$ cat src/rtl/lector_tabla_arbitraje_if.sv
// Signal bundle between the arbitration-table reader, the selection memory,
// the queue FIFOs and the downstream mux. The reader is the master side.
interface lector_tabla_arbitraje_if #(
   parameter int QUEUE_QUANTITY = 4,
   parameter int TABLE_SIZE     = 8,
   parameter int SEL_BITS       = $clog2(QUEUE_QUANTITY),
   parameter int IDX_BITS       = $clog2(TABLE_SIZE)
);
   logic                             enb;
   logic [TABLE_SIZE*SEL_BITS:0]     selecciones;
   logic [QUEUE_QUANTITY-1:0]        fifo_empty;
   logic                             ready;
   logic                             valid;
   logic [SEL_BITS-1:0]              seleccion;
   logic [IDX_BITS-1:0]              indice;
   logic [QUEUE_QUANTITY-1:0]        pop;
   logic                             table_miss;
   logic [1:0]                       dbg_state;
   logic [IDX_BITS-1:0]              dbg_ptr;

   // Handshake: a grant (seleccion/indice) is offered while valid=1 and is
   // consumed on a rising edge where valid && ready; once valid rises it stays
   // up with stable payload until consumed, and pop fires in that same cycle.
   modport master (
      input  enb, selecciones, fifo_empty, ready,
      output valid, seleccion, indice, pop, table_miss, dbg_state, dbg_ptr
   );

   modport slave (
      output enb, selecciones, fifo_empty, ready,
      input  valid, seleccion, indice, pop, table_miss, dbg_state, dbg_ptr
   );
endinterface

$ cat src/rtl/lector_tabla_arbitraje.sv
// Walks the QoS arbitration table entry by entry, skipping entries whose queue
// is empty, and issues one grant (selection code + one-hot pop) per handshake.
module lector_tabla_arbitraje #(
   parameter int QUEUE_QUANTITY = 4,
   parameter int TABLE_SIZE     = 8,
   parameter int SEL_BITS       = $clog2(QUEUE_QUANTITY),
   parameter int IDX_BITS       = $clog2(TABLE_SIZE)
) (
   input  logic                     clk,
   input  logic                     rst,
   lector_tabla_arbitraje_if.master bus
);

   localparam int TBL_BITS = TABLE_SIZE * SEL_BITS;
   localparam logic [IDX_BITS-1:0] LAST_IDX  = IDX_BITS'(TABLE_SIZE - 1);
   localparam logic [IDX_BITS:0]   LAST_SKIP = (IDX_BITS + 1)'(TABLE_SIZE - 1);

   typedef enum logic [1:0] {
      IDLE  = 2'd0,
      SCAN  = 2'd1,
      GRANT = 2'd2
   } state_t;

   state_t                    r_state;
   logic [IDX_BITS-1:0]       r_ptr;
   logic [IDX_BITS:0]         r_skip;
   logic [TBL_BITS-1:0]       r_snap;
   logic                      r_valid;
   logic [SEL_BITS-1:0]       r_sel;
   logic [IDX_BITS-1:0]       r_idx;
   logic                      r_miss;

   logic [SEL_BITS-1:0]       w_entry;
   logic                      w_servable;
   logic                      w_wrap;
   logic [IDX_BITS-1:0]       w_ptr_next;
   logic                      w_fire;
   logic [QUEUE_QUANTITY-1:0] w_onehot;
   logic                      w_any_ready_queue;
   logic                      w_unused_msb;

   assign w_unused_msb      = bus.selecciones[TBL_BITS];
   assign w_entry           = r_snap[int'(r_ptr)*SEL_BITS +: SEL_BITS];
   assign w_wrap            = (r_ptr == LAST_IDX);
   assign w_ptr_next        = w_wrap ? '0 : r_ptr + 1'b1;
   assign w_fire            = r_valid && bus.ready;
   assign w_any_ready_queue = !(&bus.fifo_empty);

   // Entries that name a non-existent queue never match, so they count as misses.
   always_comb begin
      w_servable = 1'b0;
      w_onehot   = '0;
      for (int q = 0; q < QUEUE_QUANTITY; q++) begin
         if (w_entry == SEL_BITS'(q) && !bus.fifo_empty[q]) w_servable = 1'b1;
         if (r_sel == SEL_BITS'(q)) w_onehot[q] = 1'b1;
      end
   end

   always_ff @(posedge clk or negedge rst) begin
      if (!rst) begin
         r_state <= IDLE;
         r_ptr   <= '0;
         r_skip  <= '0;
         r_snap  <= '0;
         r_valid <= 1'b0;
         r_sel   <= '0;
         r_idx   <= '0;
         r_miss  <= 1'b0;
      end else begin
         r_miss <= 1'b0;
         case (r_state)
            IDLE: begin
               r_snap <= bus.selecciones[TBL_BITS-1:0];
               if (bus.enb && w_any_ready_queue) begin
                  r_state <= SCAN;
                  r_skip  <= '0;
               end
            end
            SCAN: begin
               if (!bus.enb) begin
                  r_state <= IDLE;
               end else if (w_servable) begin
                  r_sel   <= w_entry;
                  r_idx   <= r_ptr;
                  r_valid <= 1'b1;
                  r_state <= GRANT;
               end else begin
                  r_ptr  <= w_ptr_next;
                  r_skip <= r_skip + 1'b1;
                  // A new table is only picked up at the start of a pass.
                  if (w_wrap) r_snap <= bus.selecciones[TBL_BITS-1:0];
                  if (r_skip == LAST_SKIP) begin
                     r_miss  <= 1'b1;
                     r_state <= IDLE;
                  end
               end
            end
            GRANT: begin
               if (w_fire) begin
                  r_valid <= 1'b0;
                  r_ptr   <= w_ptr_next;
                  r_skip  <= '0;
                  if (w_wrap) r_snap <= bus.selecciones[TBL_BITS-1:0];
                  r_state <= bus.enb ? SCAN : IDLE;
               end
            end
            default: begin
               r_state <= IDLE;
               r_valid <= 1'b0;
            end
         endcase
      end
   end

   assign bus.valid      = r_valid;
   assign bus.seleccion  = r_sel;
   assign bus.indice     = r_idx;
   assign bus.pop        = w_fire ? w_onehot : '0;
   assign bus.table_miss = r_miss;
   assign bus.dbg_state  = r_state;
   assign bus.dbg_ptr    = r_ptr;

endmodule

$ cat src/flat_wrapper.sv
// flat-port wrapper written by rule: the top's interface ports become plain ports
module lector_tabla_arbitraje_flat 
#(
   parameter int QUEUE_QUANTITY = 4,
   parameter int TABLE_SIZE     = 8,
   parameter int SEL_BITS       = $clog2(QUEUE_QUANTITY),
   parameter int IDX_BITS       = $clog2(TABLE_SIZE)
)
  (clk, rst, bus_enb, bus_selecciones, bus_fifo_empty, bus_ready, bus_valid, bus_seleccion, bus_indice, bus_pop, bus_table_miss, bus_dbg_state, bus_dbg_ptr);
  lector_tabla_arbitraje_if #(.QUEUE_QUANTITY(QUEUE_QUANTITY), .TABLE_SIZE(TABLE_SIZE), .SEL_BITS(SEL_BITS), .IDX_BITS(IDX_BITS)) bus_i ();
  input  logic clk;
  input  logic rst;
  input wire logic [$bits(bus_i.enb)-1:0] bus_enb;
  input wire logic [$bits(bus_i.selecciones)-1:0] bus_selecciones;
  input wire logic [$bits(bus_i.fifo_empty)-1:0] bus_fifo_empty;
  input wire logic [$bits(bus_i.ready)-1:0] bus_ready;
  output wire logic [$bits(bus_i.valid)-1:0] bus_valid;
  output wire logic [$bits(bus_i.seleccion)-1:0] bus_seleccion;
  output wire logic [$bits(bus_i.indice)-1:0] bus_indice;
  output wire logic [$bits(bus_i.pop)-1:0] bus_pop;
  output wire logic [$bits(bus_i.table_miss)-1:0] bus_table_miss;
  output wire logic [$bits(bus_i.dbg_state)-1:0] bus_dbg_state;
  output wire logic [$bits(bus_i.dbg_ptr)-1:0] bus_dbg_ptr;
  assign bus_i.enb = bus_enb;
  assign bus_i.selecciones = bus_selecciones;
  assign bus_i.fifo_empty = bus_fifo_empty;
  assign bus_i.ready = bus_ready;
  assign bus_valid = bus_i.valid;
  assign bus_seleccion = bus_i.seleccion;
  assign bus_indice = bus_i.indice;
  assign bus_pop = bus_i.pop;
  assign bus_table_miss = bus_i.table_miss;
  assign bus_dbg_state = bus_i.dbg_state;
  assign bus_dbg_ptr = bus_i.dbg_ptr;
  lector_tabla_arbitraje #(.QUEUE_QUANTITY(QUEUE_QUANTITY), .TABLE_SIZE(TABLE_SIZE), .SEL_BITS(SEL_BITS), .IDX_BITS(IDX_BITS)) u_core (.clk(clk), .rst(rst), .bus(bus_i));
endmodule
$ cat config.mk
export PLATFORM = asap7
export DESIGN_NAME = lector_tabla_arbitraje_flat
export DESIGN_NICKNAME = d
export VERILOG_FILES = /design/src/rtl/lector_tabla_arbitraje_if.sv /design/src/rtl/lector_tabla_arbitraje.sv /design/src/flat_wrapper.sv
export SDC_FILE = /design/constraint.sdc
export NUM_CORES = 1
export LEC_CHECK = 0
export BUFFER_PORTS_ARGS = -buffer_cell BUFx3_ASAP7_75t_R
export CAP_MARGIN = 20
export CORE_ASPECT_RATIO = 0.75
export CORE_UTILIZATION = 30
export CORNER = BC
export CTS_CLUSTER_DIAMETER = 25
export DETAILED_ROUTE_END_ITERATION = 8
export HOLD_SLACK_MARGIN = 3.0
export SLEW_MARGIN = 15
export SYNTH_ARGS = -nofsm -noshare
export SYNTH_HDL_FRONTEND = slang
export SYNTH_SLANG_ARGS = --single-unit
$ cat constraint.sdc
# times in ps, capacitances in fF
create_clock -name clk -period 590 [get_ports clk]
set_input_delay 177 -clock clk [delete_from_list [all_inputs] [get_ports clk]]
set_output_delay 177 -clock clk [all_outputs]
set_load 2 [all_outputs]
$ cat asap7_excerpts/config.mk
# Some lines of asap7/config.mk
# A value set with ?= is a default, which the design's own settings replace.
export DONT_USE_CELLS          = *x1p*_ASAP7* *xp*_ASAP7*
export DONT_USE_CELLS          += SDF* ICG*
export IO_PLACER_H             ?= M4
export IO_PLACER_V             ?= M5
export PLACE_DENSITY ?= 0.60
export MIN_ROUTING_LAYER       ?= M2
export MIN_CLK_ROUTING_LAYER   ?= M4
export MAX_ROUTING_LAYER       ?= M7
$ cat asap7_excerpts/tech.lef
# Some lines of asap7/lef/asap7_tech_1x_201209.lef
LAYER M2
  TYPE ROUTING ;
  DIRECTION HORIZONTAL ;
  WIDTH 0.018 ;
  PITCH 0.045 0.036 ;
END M2
LAYER M3
  TYPE ROUTING ;
  DIRECTION VERTICAL ;
  PITCH 0.036 ;
  WIDTH 0.018 ;
END M3
LAYER M4
  TYPE ROUTING ;
  DIRECTION HORIZONTAL ;
  PITCH 0.048 ;
  WIDTH 0.024 ;
END M4
LAYER M5
  TYPE ROUTING ;
  DIRECTION VERTICAL ;
  PITCH 0.048 ;
  WIDTH 0.024 ;
END M5
LAYER M6
  TYPE ROUTING ;
  DIRECTION HORIZONTAL ;
  PITCH 0.064 ;
  WIDTH 0.032 ;
END M6
LAYER M7
  TYPE ROUTING ;
  DIRECTION VERTICAL ;
  PITCH 0.064 ;
  WIDTH 0.032 ;
  TYPE ROUTING ;
  DIRECTION VERTICAL ;
END M7
# Some lines of asap7/lef/asap7sc7p5t_28_R_1x_220121a.lef
SITE asap7sc7p5t
  CLASS CORE ;
  SIZE 0.054 BY 0.270 ;
END asap7sc7p5t
$ cat asap7_excerpts/setRC.tcl
# Some lines of asap7/setRC.tcl
# Resistance in kohm and capacitance in fF, per um of wire. Final timing uses extracted values instead.
set_layer_rc -layer M2 -resistance 4.62311E-02 -capacitance 1.84542E-01
set_layer_rc -layer M3 -resistance 3.63251E-02 -capacitance 1.53955E-01
set_layer_rc -layer M4 -resistance 2.03083E-02 -capacitance 1.89434E-01
set_layer_rc -layer M5 -resistance 1.93005E-02 -capacitance 1.71593E-01
set_layer_rc -layer M6 -resistance 1.18619E-02 -capacitance 1.76146E-01
set_layer_rc -layer M7 -resistance 1.25311E-02 -capacitance 1.47030E-01
set_wire_rc -signal -resistance 3.23151E-02 -capacitance 1.73323E-01
set_wire_rc -clock -resistance 5.13971E-02 -capacitance 1.44549E-01
$ cat asap7_excerpts/cells.lib
/* Parts of the Liberty data used for synthesis and timing (excerpt, values as in the source).
   Cells: for some kinds of gate, the type with the most instances after synthesis (run 1). Some
   cells of the worst setup path after synthesis (run 1) are included. Some of that path's arcs have
   their delay table, in full. The other tables are samples, cut to their first index points. Units
   and nominal conditions, the same in each file, are given once. Everything else is left out. */
/* asap7/lib/NLDM/asap7sc7p5t_AO_RVT_FF_nldm_211120.lib.gz */
library (asap7sc7p5t_AO_RVT_FF_nldm_211120) {
  delay_model : table_lookup;
  capacitive_load_unit (1,ff);
  leakage_power_unit : "1pW";
  time_unit : "1ps";
  voltage_unit : "1V";
  nom_temperature : 0;
  nom_voltage : 0.77;
  operating_conditions (PVT_0P77V_0C) {
    process : 1;
    temperature : 0;
    voltage : 0.77;
  }
  power_lut_template (power_template_7x7_x1) {
    variable_1 : input_transition_time;
    variable_2 : total_output_net_capacitance;
  }
  cell (AO21x1_ASAP7_75t_R) {
    area : 0.08748;
    leakage_power () {
      value : 82.0151;
    }
    pin (Y) {
      direction : output;
      function : "(A1 * A2) + (B)";
      max_capacitance : 46.08;
      internal_power () {
        related_pin : "B";
        when : "(!A1 * !A2)";
        rise_power (power_template_7x7_x1) {
          index_1 ("5, 10, 20");
          index_2 ("0.72, 1.44");
          values ( \
            "0.124563, 0.130423", \
            "0.118582, 0.123404", \
            "0.11508, 0.119451" \
          );
        }
      }
    }
    pin (A1) {
      direction : input;
      capacitance : 0.620008;
      rise_capacitance : 0.620008;
      fall_capacitance : 0.611597;
    }
    pin (A2) {
      direction : input;
      capacitance : 0.634173;
      rise_capacitance : 0.634173;
      fall_capacitance : 0.634001;
    }
    pin (B) {
      direction : input;
      capacitance : 0.634463;
      rise_capacitance : 0.626818;
      fall_capacitance : 0.634463;
    }
  }
}
/* asap7/lib/NLDM/asap7sc7p5t_INVBUF_RVT_FF_nldm_220122.lib.gz */
library (asap7sc7p5t_INVBUF_RVT_FF_nldm_211120) {
  lu_table_template (delay_template_7x7_x1) {
    variable_1 : input_net_transition;
    variable_2 : total_output_net_capacitance;
  }
  cell (INVx1_ASAP7_75t_R) {
    area : 0.04374;
    leakage_power () {
      value : 32.6162;
    }
    pin (Y) {
      direction : output;
      function : "!A";
      max_capacitance : 46.08;
      timing () {
        related_pin : "A";
        timing_sense : negative_unate;
        timing_type : combinational;
        cell_rise (delay_template_7x7_x1) {
          index_1 ("5, 10, 20, 40, 80, 160, 320");
          index_2 ("0.72, 1.44, 2.88, 5.76, 11.52, 23.04, 46.08");
          values ( \
            "5.14806, 7.10554, 10.9386, 18.4988, 33.611, 63.8098, 124.057", \
            "6.61307, 8.77241, 12.5882, 20.1878, 35.2695, 65.3812, 125.717", \
            "8.68634, 11.5546, 16.0743, 23.6779, 38.7117, 68.7532, 129.057", \
            "11.5826, 15.3862, 21.4407, 30.6086, 45.8807, 76.0423, 136.01", \
            "15.5679, 20.7902, 28.861, 41.2033, 59.6935, 89.9615, 149.886", \
            "21.3729, 28.3053, 39.0587, 55.8996, 80.5968, 117.616, 178.899", \
            "30.1036, 39.2435, 53.6985, 75.924, 109.691, 159.007, 233.942" \
          );
        }
        cell_fall (delay_template_7x7_x1) {
          index_1 ("5, 10, 20, 40, 80, 160, 320");
          index_2 ("0.72, 1.44, 2.88, 5.76, 11.52, 23.04, 46.08");
          values ( \
            "4.69356, 6.37879, 9.72935, 16.3992, 29.7051, 56.2699, 109.458", \
            "5.91043, 7.93671, 11.3697, 17.9746, 31.2557, 57.8164, 110.967", \
            "7.4414, 10.1602, 14.3589, 21.2492, 34.4354, 61.0358, 114.182", \
            "9.35102, 13.0167, 18.6943, 27.2499, 40.9069, 67.4718, 120.526", \
            "11.6061, 16.525, 24.021, 35.6269, 53.035, 80.1167, 133.667", \
            "14.0438, 20.6049, 30.6629, 45.8437, 69.4384, 104.651, 159.314", \
            "15.9662, 24.7547, 38.2493, 58.9832, 90.5531, 137.12, 207.424" \
          );
        }
      }
    }
    pin (A) {
      direction : input;
      capacitance : 0.683716;
      rise_capacitance : 0.683678;
      fall_capacitance : 0.683716;
    }
  }
}
/* asap7/lib/NLDM/asap7sc7p5t_SIMPLE_RVT_FF_nldm_211120.lib.gz */
library (asap7sc7p5t_SIMPLE_RVT_FF_nldm_250407) {
  lu_table_template (delay_template_7x7) {
    variable_1 : input_net_transition;
    variable_2 : total_output_net_capacitance;
  }
  cell (NAND2x1_ASAP7_75t_R) {
    area : 0.08748;
    cell_leakage_power : 73.0228;
    leakage_power () {
      value : 73.0228;
    }
    pin (Y) {
      direction : output;
      function : "(!A) + (!B)";
      max_capacitance : 46.08;
    }
    pin (A) {
      direction : input;
      capacitance : 1.07898;
      rise_capacitance : 1.07898;
      fall_capacitance : 1.04531;
    }
    pin (B) {
      direction : input;
      capacitance : 1.08055;
      rise_capacitance : 1.07894;
      fall_capacitance : 1.08055;
    }
  }
  cell (OR4x1_ASAP7_75t_R) {
    area : 0.10206;
    pin (Y) {
      direction : output;
      function : "(A) + (B) + (C) + (D)";
      max_capacitance : 46.08;
      timing () {
        related_pin : "D";
        timing_sense : positive_unate;
        timing_type : combinational;
        cell_fall (delay_template_7x7) {
          index_1 ("5, 10, 20, 40, 80, 160, 320");
          index_2 ("0.72, 1.44, 2.88, 5.76, 11.52, 23.04, 46.08");
          values ( \
            "25.4774, 28.3551, 33.0621, 40.9857, 55.1036, 82.0395, 135.341", \
            "26.2724, 29.148, 33.85, 41.7729, 55.8902, 82.8226, 136.125", \
            "27.7786, 30.6621, 35.3639, 43.2724, 57.4055, 84.3501, 137.654", \
            "30.1552, 33.0999, 37.8695, 45.8455, 59.9948, 86.9274, 140.229", \
            "33.5614, 36.5843, 41.473, 49.6212, 63.9987, 91.0379, 144.367", \
            "39.403, 42.5948, 47.7187, 56.1561, 70.6351, 97.8213, 151.307", \
            "50.4451, 53.9127, 59.4377, 68.282, 83.3181, 110.779, 164.325" \
          );
        }
      }
    }
    pin (A) {
      direction : input;
      capacitance : 0.65693;
      rise_capacitance : 0.65693;
      fall_capacitance : 0.65538;
    }
    pin (B) {
      direction : input;
      capacitance : 0.613645;
      rise_capacitance : 0.602144;
      fall_capacitance : 0.613645;
    }
    pin (C) {
      direction : input;
      capacitance : 0.612334;
      rise_capacitance : 0.599666;
      fall_capacitance : 0.612334;
    }
    pin (D) {
      direction : input;
      capacitance : 0.630443;
      rise_capacitance : 0.61667;
      fall_capacitance : 0.630443;
    }
  }
}
/* asap7/lib/NLDM/asap7sc7p5t_SEQ_RVT_FF_nldm_220123.lib */
library (asap7sc7p5t_SEQ_RVT_FF_nldm_220123) {
  power_lut_template (passive_power_template_7x1) {
    variable_1 : input_transition_time;
  }
  cell (DFFASRHQNx1_ASAP7_75t_R) {
    area : 0.37908;
    leakage_power () {
      value : 190.671;
    }
    pin (QN) {
      direction : output;
      function : "IQN";
      max_capacitance : 46.08;
    }
    pin (CLK) {
      direction : input;
      capacitance : 0.503152;
      rise_capacitance : 0.503152;
      fall_capacitance : 0.502958;
      internal_power () {
        when : "(!D * !RESETN * !SETN * !QN)";
        rise_power (passive_power_template_7x1) {
          index_1 ("5, 10, 20");
          values ( \
            "0.3345, 0.32966, 0.324972" \
          );
        }
      }
    }
    pin (D) {
      direction : input;
      capacitance : 0.623429;
      rise_capacitance : 0.623429;
      fall_capacitance : 0.620511;
    }
    pin (RESETN) {
      direction : input;
      capacitance : 0.802909;
      rise_capacitance : 0.802909;
      fall_capacitance : 0.800303;
    }
    pin (SETN) {
      direction : input;
      capacitance : 1.16446;
      rise_capacitance : 1.16211;
      fall_capacitance : 1.16446;
    }
    ff (IQN,IQNN) {
      clear : "!SETN";
      clocked_on : "CLK";
      next_state : "!D";
      preset : "!RESETN";
    }
  }
}
* The excerpt's cells in the synthesized netlist (run 1)
** Instances and area
- DFFASRHQNx1 :: number 32, total area 12.131 sq um
- AO21x1 :: number 19, total area 1.662 sq um
- INVx1 :: number 18, total area 0.787 sq um
- NAND2x1 :: number 12, total area 1.050 sq um
- OR4x1 :: number 1, total area 0.102 sq um
- other types (31) :: number 114, total area 13.224 sq um
- total :: number 196, total area 28.956 sq um

* Slew, load and delay along the worst setup path after synthesis (run 1)
OpenSTA, ideal clock, no wires.
** Start of the path
- Path type :: input port to output port
- Input arrival :: 177.0 ps
** Arcs
- INVx1 :: pins A->Y, edge in and out rise->fall, input slew 0.0 ps, load capacitance 1.28 fF, cell delay 4.5 ps
- OR4x1 :: pins D->Y, edge in and out fall->fall, input slew 6.8 ps, load capacitance 0.68 fF, cell delay 25.6 ps
- INVx1 :: pins A->Y, edge in and out fall->rise, input slew 10.1 ps, load capacitance 2.00 fF, cell delay 10.3 ps
** At the end point
- Data arrival time :: 217.4 ps
- Data required time :: 413.0 ps
- Path slack :: 195.6 ps

==> results_dict.tcl, run 1 <==
set metrics [dict create \
    status "complete, no violations" \
    p_sw_uw 278 \
    cts_resized 0 \
    area_growth_pct 22.4 \
    fin_crit_sh_pct 70.8 \
    wl_per_cell_um 1.75 \
    cts_tree "built" \
    cp.required_ps 413 \
    yosysWarningCount 1 \
    ys_ff_latch 32 \
    p_leak_nw 16.4 \
    routed_wl_um 568 \
    min_period_ps 418 \
    relSlewSlack_pct 68.3 \
    placed_area_um2 34.6 \
    maxCapViolCount 0 \
    min_path_type "register to register" \
    ff2ff_setup_slack_ps 244 \
    regToRegStartpoint "u_core.bus.dbg_ptr[0]" \
    yosysUniqueCellTypes 36 \
    fmaxAchievable_mhz 2390 \
    cp_max_fo 2 \
    synth_top_cell_by_area "DFFASRHQNx1" \
    yosysTopAreaCellShare_pct 41.9 \
    tightest_slew_ps 102 \
    final-setup-viol-count 0 \
    final_cell_mix "BUFx3 (39), DFFASRHQNx1 (32), TIEHIx1 (32)" \
    synth.avg_cell_area_um2 0.148 \
    postCtsHoldBufs 0 \
    die-width_um 13.3 \
    cts.path.max_buffers 2 \
    htreeDepth 2 \
    swShare_pct 45.3 \
    route.m3.wl_um 245 \
    cp-start-kind "input port" \
    final_common_cell "BUFx3" \
    syn_area_um2 29.0 \
    place.gp.congestion 0.555 \
    yosys_most_used_dff "DFFASRHQNx1" \
    fin_area_um2 35.4 \
    synth.area.top_cells "DFFASRHQNx1 (42%), AOI211x1 (11%), AO21x1 (5.7%)" \
    vias 2054 \
    p_seq_share_pct 28.8 \
    coreArea_um2 94.5 \
    die_area_um2 140 \
    cts-buffers-inserted 5 \
    worstPathArrival_ps 241 \
    skew_ps 2.19 \
    clk_latency_ps 40 \
    setup_tns_ps 0 \
    path_clk_slew_ps 14 \
    cts_setup_buffers 0 \
    grt_pass1_wl_um 934 \
    rsz0062_at_grt "false" \
    p_int_uw 336 \
    holdPathStages 1 \
    final_nets 288 \
    grt_pass1_vias 1973 \
    portBuffers 39 \
    io_pins 41 \
    drv_slew 0 \
    via_per_inst 6.32 \
    fp-row-count 31 \
    dp.final_hpwl_um 433 \
    worstHoldStart "u_core.r_skip[3]" \
    ys_async_sr_fraction_pct 100 \
    power_density_mw_per_mm2 17300 \
    grt_overflow 0 \
    drc 0 \
    start_util_pct 30.7 \
    wl_m4_um 48 \
    syn_inst 196 \
    grt_use_total_pct 5.22 \
    drive_gt1_share_pct 35.4 \
    irDropWorstVdd_v 0.00543 \
    die_y_um 10.5 \
    postRouteAntennaNets 0 \
    cts_root_buf "BUFx4" \
    power_frac_clock_pct 10.1 \
    comb_power_share_pct 61.2 \
    rr_worst_depth 10 \
    first_pass_iters 6 \
    dr.first_iter.drc_count 65 \
    grt_max_degree 33 \
    seq_area_frac_synth_pct 41.9 \
    diodes 0 \
    finalHoldViolations 0 \
    m2_length_um 248 \
    cts.sinks 32 \
    end_kind "output port" \
    startpoint "bus_ready" \
    critical_path_class "input port to output port" \
]
[worst paths after layout]
| check | to |
|---|---|
| max | bus_pop[3] |
| min | u_core.bus.table_miss |
| max reg2reg | u_core.r_skip[3] |
| min reg2reg | u_core.bus.table_miss |
| max in group asynchronous | u_core.r_snap[4] |
| min in group asynchronous | u_core.bus.valid |
[power by group through the flow]
stage	clock, mW	combinational [mW]	sequential [mW]
floorplan	0	0.352	0.164
detailed placement	0	0.378	0.179
global route	0.0655	0.397	0.180
CTS	0.0632	0.379	0.177
finish	0.0618	0.376	0.177
global placement	0	0.357	0.179
[cells in the mapped netlist, types with 2 or more instances]
library cell and count:
AND4x1 5, AO32x1 2, BUFx6f 3, NAND2x1 12, AND5x1 2, AO33x2 2, BUFx2 2, OR3x1 9
OA211x2 7, INVx2 3, AOI21x1 4, XNOR2x2 3, BUFx3 5, NOR2x1 5, AO21x2 3, AND2x2 10
OA21x2 8, OR2x2 3, AND3x1 7, AO21x1 19, AOI211x1 18, BUFx4f 2, DFFASRHQNx1 32, INVx1 18
[through the flow]
stage / hold slack, ps / utilization, % / cells / power [mW] / setup slack (ps)
final: 42.3 / 37.5 / 325 / 0.615 / 172
after global routing: 44.0 / 37.5 / 325 / 0.642 / 169
after CTS: 42.6 / 37.5 / 325 / 0.620 / 172
after detailed placement: 42.1 / 36.6 / 318 / 0.557 / 172
after global placement: 42.1 / 36.3 / 316 / 0.536 / 172
after floorplan: 41.1 / - / 227 / 0.516 / 196
[critical path: stages]
cell,delay [ps]
BUFx3,10
INVx1,7
OR4x1,27
INVx1,7
BUFx3,13
[cell type report]
cell class                      count  area (um^2)
Clock buffer                        7        0.860
Tap cell                           62         1.81
Sequential cell                    32         12.1
Multi-Input combinational cell    129         14.5
Fill cell                         496         59.0
Timing Repair Buffer               41         3.70
Tie cell                           32         1.40
Inverter                           22         1.04
[cells by family after synthesis]
kind of cell,count (synthesis),synth area share (%)
other,1,0.151
flip-flops,32,41.9
AND/OR/NAND/NOR,57,18.2
XOR/XNOR,4,2.22
buffers and inverters,34,7.91
AO/OA/AOI/OAI,68,29.7
[per-layer routing]
metal | global-route usage, % | vias to the layer above | part of all wire (%)
M1 | - | 797 | -
M2 | 12.7 | 1122 | 44
M3 | 9.26 | 106 | 43
M4 | 1.79 | 29 | 8.5
M5 | 1.98 | 0 | 4.4
M6 | 0 | 0 | 0
M7 | 0 | - | 0
[sequential cells by signal, summed over array words and instances (netlist names)]
signal	flops
u_core.bus.table_miss	1
u_core.bus.indice	3
u_core.bus.dbg_state	2
u_core.bus.dbg_ptr	3
u_core.r_snap	16
u_core.bus.seleccion	2
u_core.bus.valid	1
u_core.r_skip	4
Note: power is estimated with default switching activity, not from simulation.
==> run 2, diff against run 1 <==
Clock period 590 ps to 380 ps, I/O delays scaled along.
==> run 2 against run 1 <==
Total power grew 52%. Global-route usage grew 0.11 points. Combinational power grew 54%. Core utilization shrank 0.093 points. Count of clock-buffer cells in the layout grew 1. Via count grew 2.9%. Non-clock buffer count is the same. Sequential share of layout area grew 0.085 points. Flip-flop and latch count is the same. First-iteration DRC count grew 3.1%. Highest routed layer unchanged.
==> results_dict.tcl, run 2 (same netlist as run 1, synthesis figures left out) <==
set metrics [dict create \
    diodes 0 \
    die_y_um 10.5 \
    nFillCells 495 \
    min_period_ps 302 \
    m2_length_um 248 \
    cp.required_ps 408 \
    relSlewSlack_pct 69.7 \
    via_per_inst 6.48 \
    cts.sinks 32 \
    first_pass_iters 4 \
    drc 0 \
    top_regs "u_core.r_snap x16, u_core.r_skip x4" \
    drive_gt1_share_pct 35.6 \
    final_nets 288 \
    drv_slew 0 \
    irDropWorstVdd_v 0.00712 \
    end_kind "register" \
    final_cell_mix "BUFx3 (40), DFFASRHQNx1 (32), TIEHIx1 (32)" \
    start_util_pct 30.7 \
    power_density_mw_per_mm2 26500 \
    finalHoldViolations 0 \
    die-width_um 13.3 \
    path_clk_slew_ps 16 \
    cts_setup_buffers 0 \
    setup_tns_ps 0 \
    cp-start-kind "register" \
    critical_path_class "register to register" \
    worstPathArrival_ps 330 \
    hold-worst-slack_ps 43.5 \
    cts-buffers-inserted 5 \
    portBuffers 39 \
    grt_pass1_wl_um 956 \
    grt_max_degree 33 \
    final_common_cell "BUFx3" \
    wl_per_cell_um 1.80 \
    grt_use_total_pct 5.33 \
    cts_resized 0 \
    grt_pass1_vias 2022 \
    final-setup-viol-count 0 \
    rsz0062_at_grt "false" \
    cp_max_fo 17 \
    vias 2114 \
    routed_wl_um 586 \
    io_pins 41 \
    place.gp.congestion 0.544 \
    cts_tree "built" \
    tightest_slew_ps 97.0 \
    route.m3.wl_um 271 \
    maxCapViolCount 0 \
    max_flop_register "u_core.r_snap" \
    wl_m4_um 35 \
    dp.final_hpwl_um 451 \
    cts_root_buf "BUFx4" \
    fin_crit_sh_pct 79.5 \
    die_area_um2 140 \
    min_path_type "register to register" \
    report.power.total_uw 937 \
    cts.path.max_buffers 2 \
    p_leak_nw 16.2 \
    postCtsHoldBufs 0 \
    fmaxAchievable_mhz 3310 \
    dr.first_iter.drc_count 67 \
    skew_ps 2.94 \
    htreeDepth 2 \
    fp-row-count 31 \
    clk_latency_ps 41 \
    status "complete, no violations" \
    area_growth_pct 22.1 \
    postRouteAntennaNets 0 \
    largest_register_ffs 16 \
    coreArea_um2 94.5 \
    grt_overflow 0 \
]
-- run 2: changes by cell type in the layout (fill, tap and decap cells not counted) --
cell,previous run,this run
BUFx3,39,40
BUFx2,0,2
BUFx8,2,1
BUFx6f,2,1
-- run 2: area by class of cell --
type	instances	area (um^2)	share of cell area, %
sequential	32	12.1	34.3
multi-input combinational	129	14.5	41.0
tap	62	1.81	5.12
tie	32	1.40	3.96
inverter	22	1.04	2.93
clock buffer	8	0.831	2.35
timing repair buffer	41	3.65	10.3
-- run 2: layer usage --
layer,global-route usage (%),part of all wire (%),vias up
M1,-,-,798
M2,12.1,42,1191
M3,9.97,46,96
M4,1.82,6.0,29
M5,2.34,5.1,0
M6,0,0,0
M7,0,0,-
-- run 2: final timing paths --
path / startpoint / to / slack (ps) / depth (start not counted)
max in group asynchronous: rst / u_core.r_snap[4] / 282 / 1
hold / removal: u_core.r_skip[3] / u_core.bus.table_miss / 43 / 1
hold reg to reg: u_core.r_skip[3] / u_core.bus.table_miss / 43 / 1
setup reg to reg: u_core.bus.dbg_ptr[0] / u_core.bus.dbg_ptr[1] / 78 / 10
min in group asynchronous: rst / u_core.bus.seleccion[0] / 80 / 1
setup / recovery: u_core.bus.dbg_ptr[0] / u_core.bus.dbg_ptr[1] / 78 / 10
-- run 2: per-stage QoR --
stage               util (%)  std cells  setup WS [ps]  area (um^2)
global placement        36.5        318           79.6         34.5
global route            37.4        326           64.6         35.3
CTS                     37.4        326           76.8         35.3
detailed placement      36.5        318           78.9         34.5
finish                  37.4        326           78.1         35.3
floorplan                  -        227            112         30.3
-- run 2: worst max-delay path: stages, from the launching register on --
cell and delay, ps:
DFFASRHQNx1 53, BUFx3 28, NAND2x1 8, OA211x2 26, OR3x1 28, NAND2x2 16
AOI211x1 12, AOI21x1 49, BUFx6f 31, AO221x1 20, AND2x2 14
-- run 2: power by group --
part / total [mW] / switching [mW] / internal, mW
sequential: 0.266 / 0.0590 / 0.207
combinational: 0.578 / 0.331 / 0.247
clock: 0.0925 / 0.0426 / 0.0499
total: 0.937 / 0.432 / 0.505
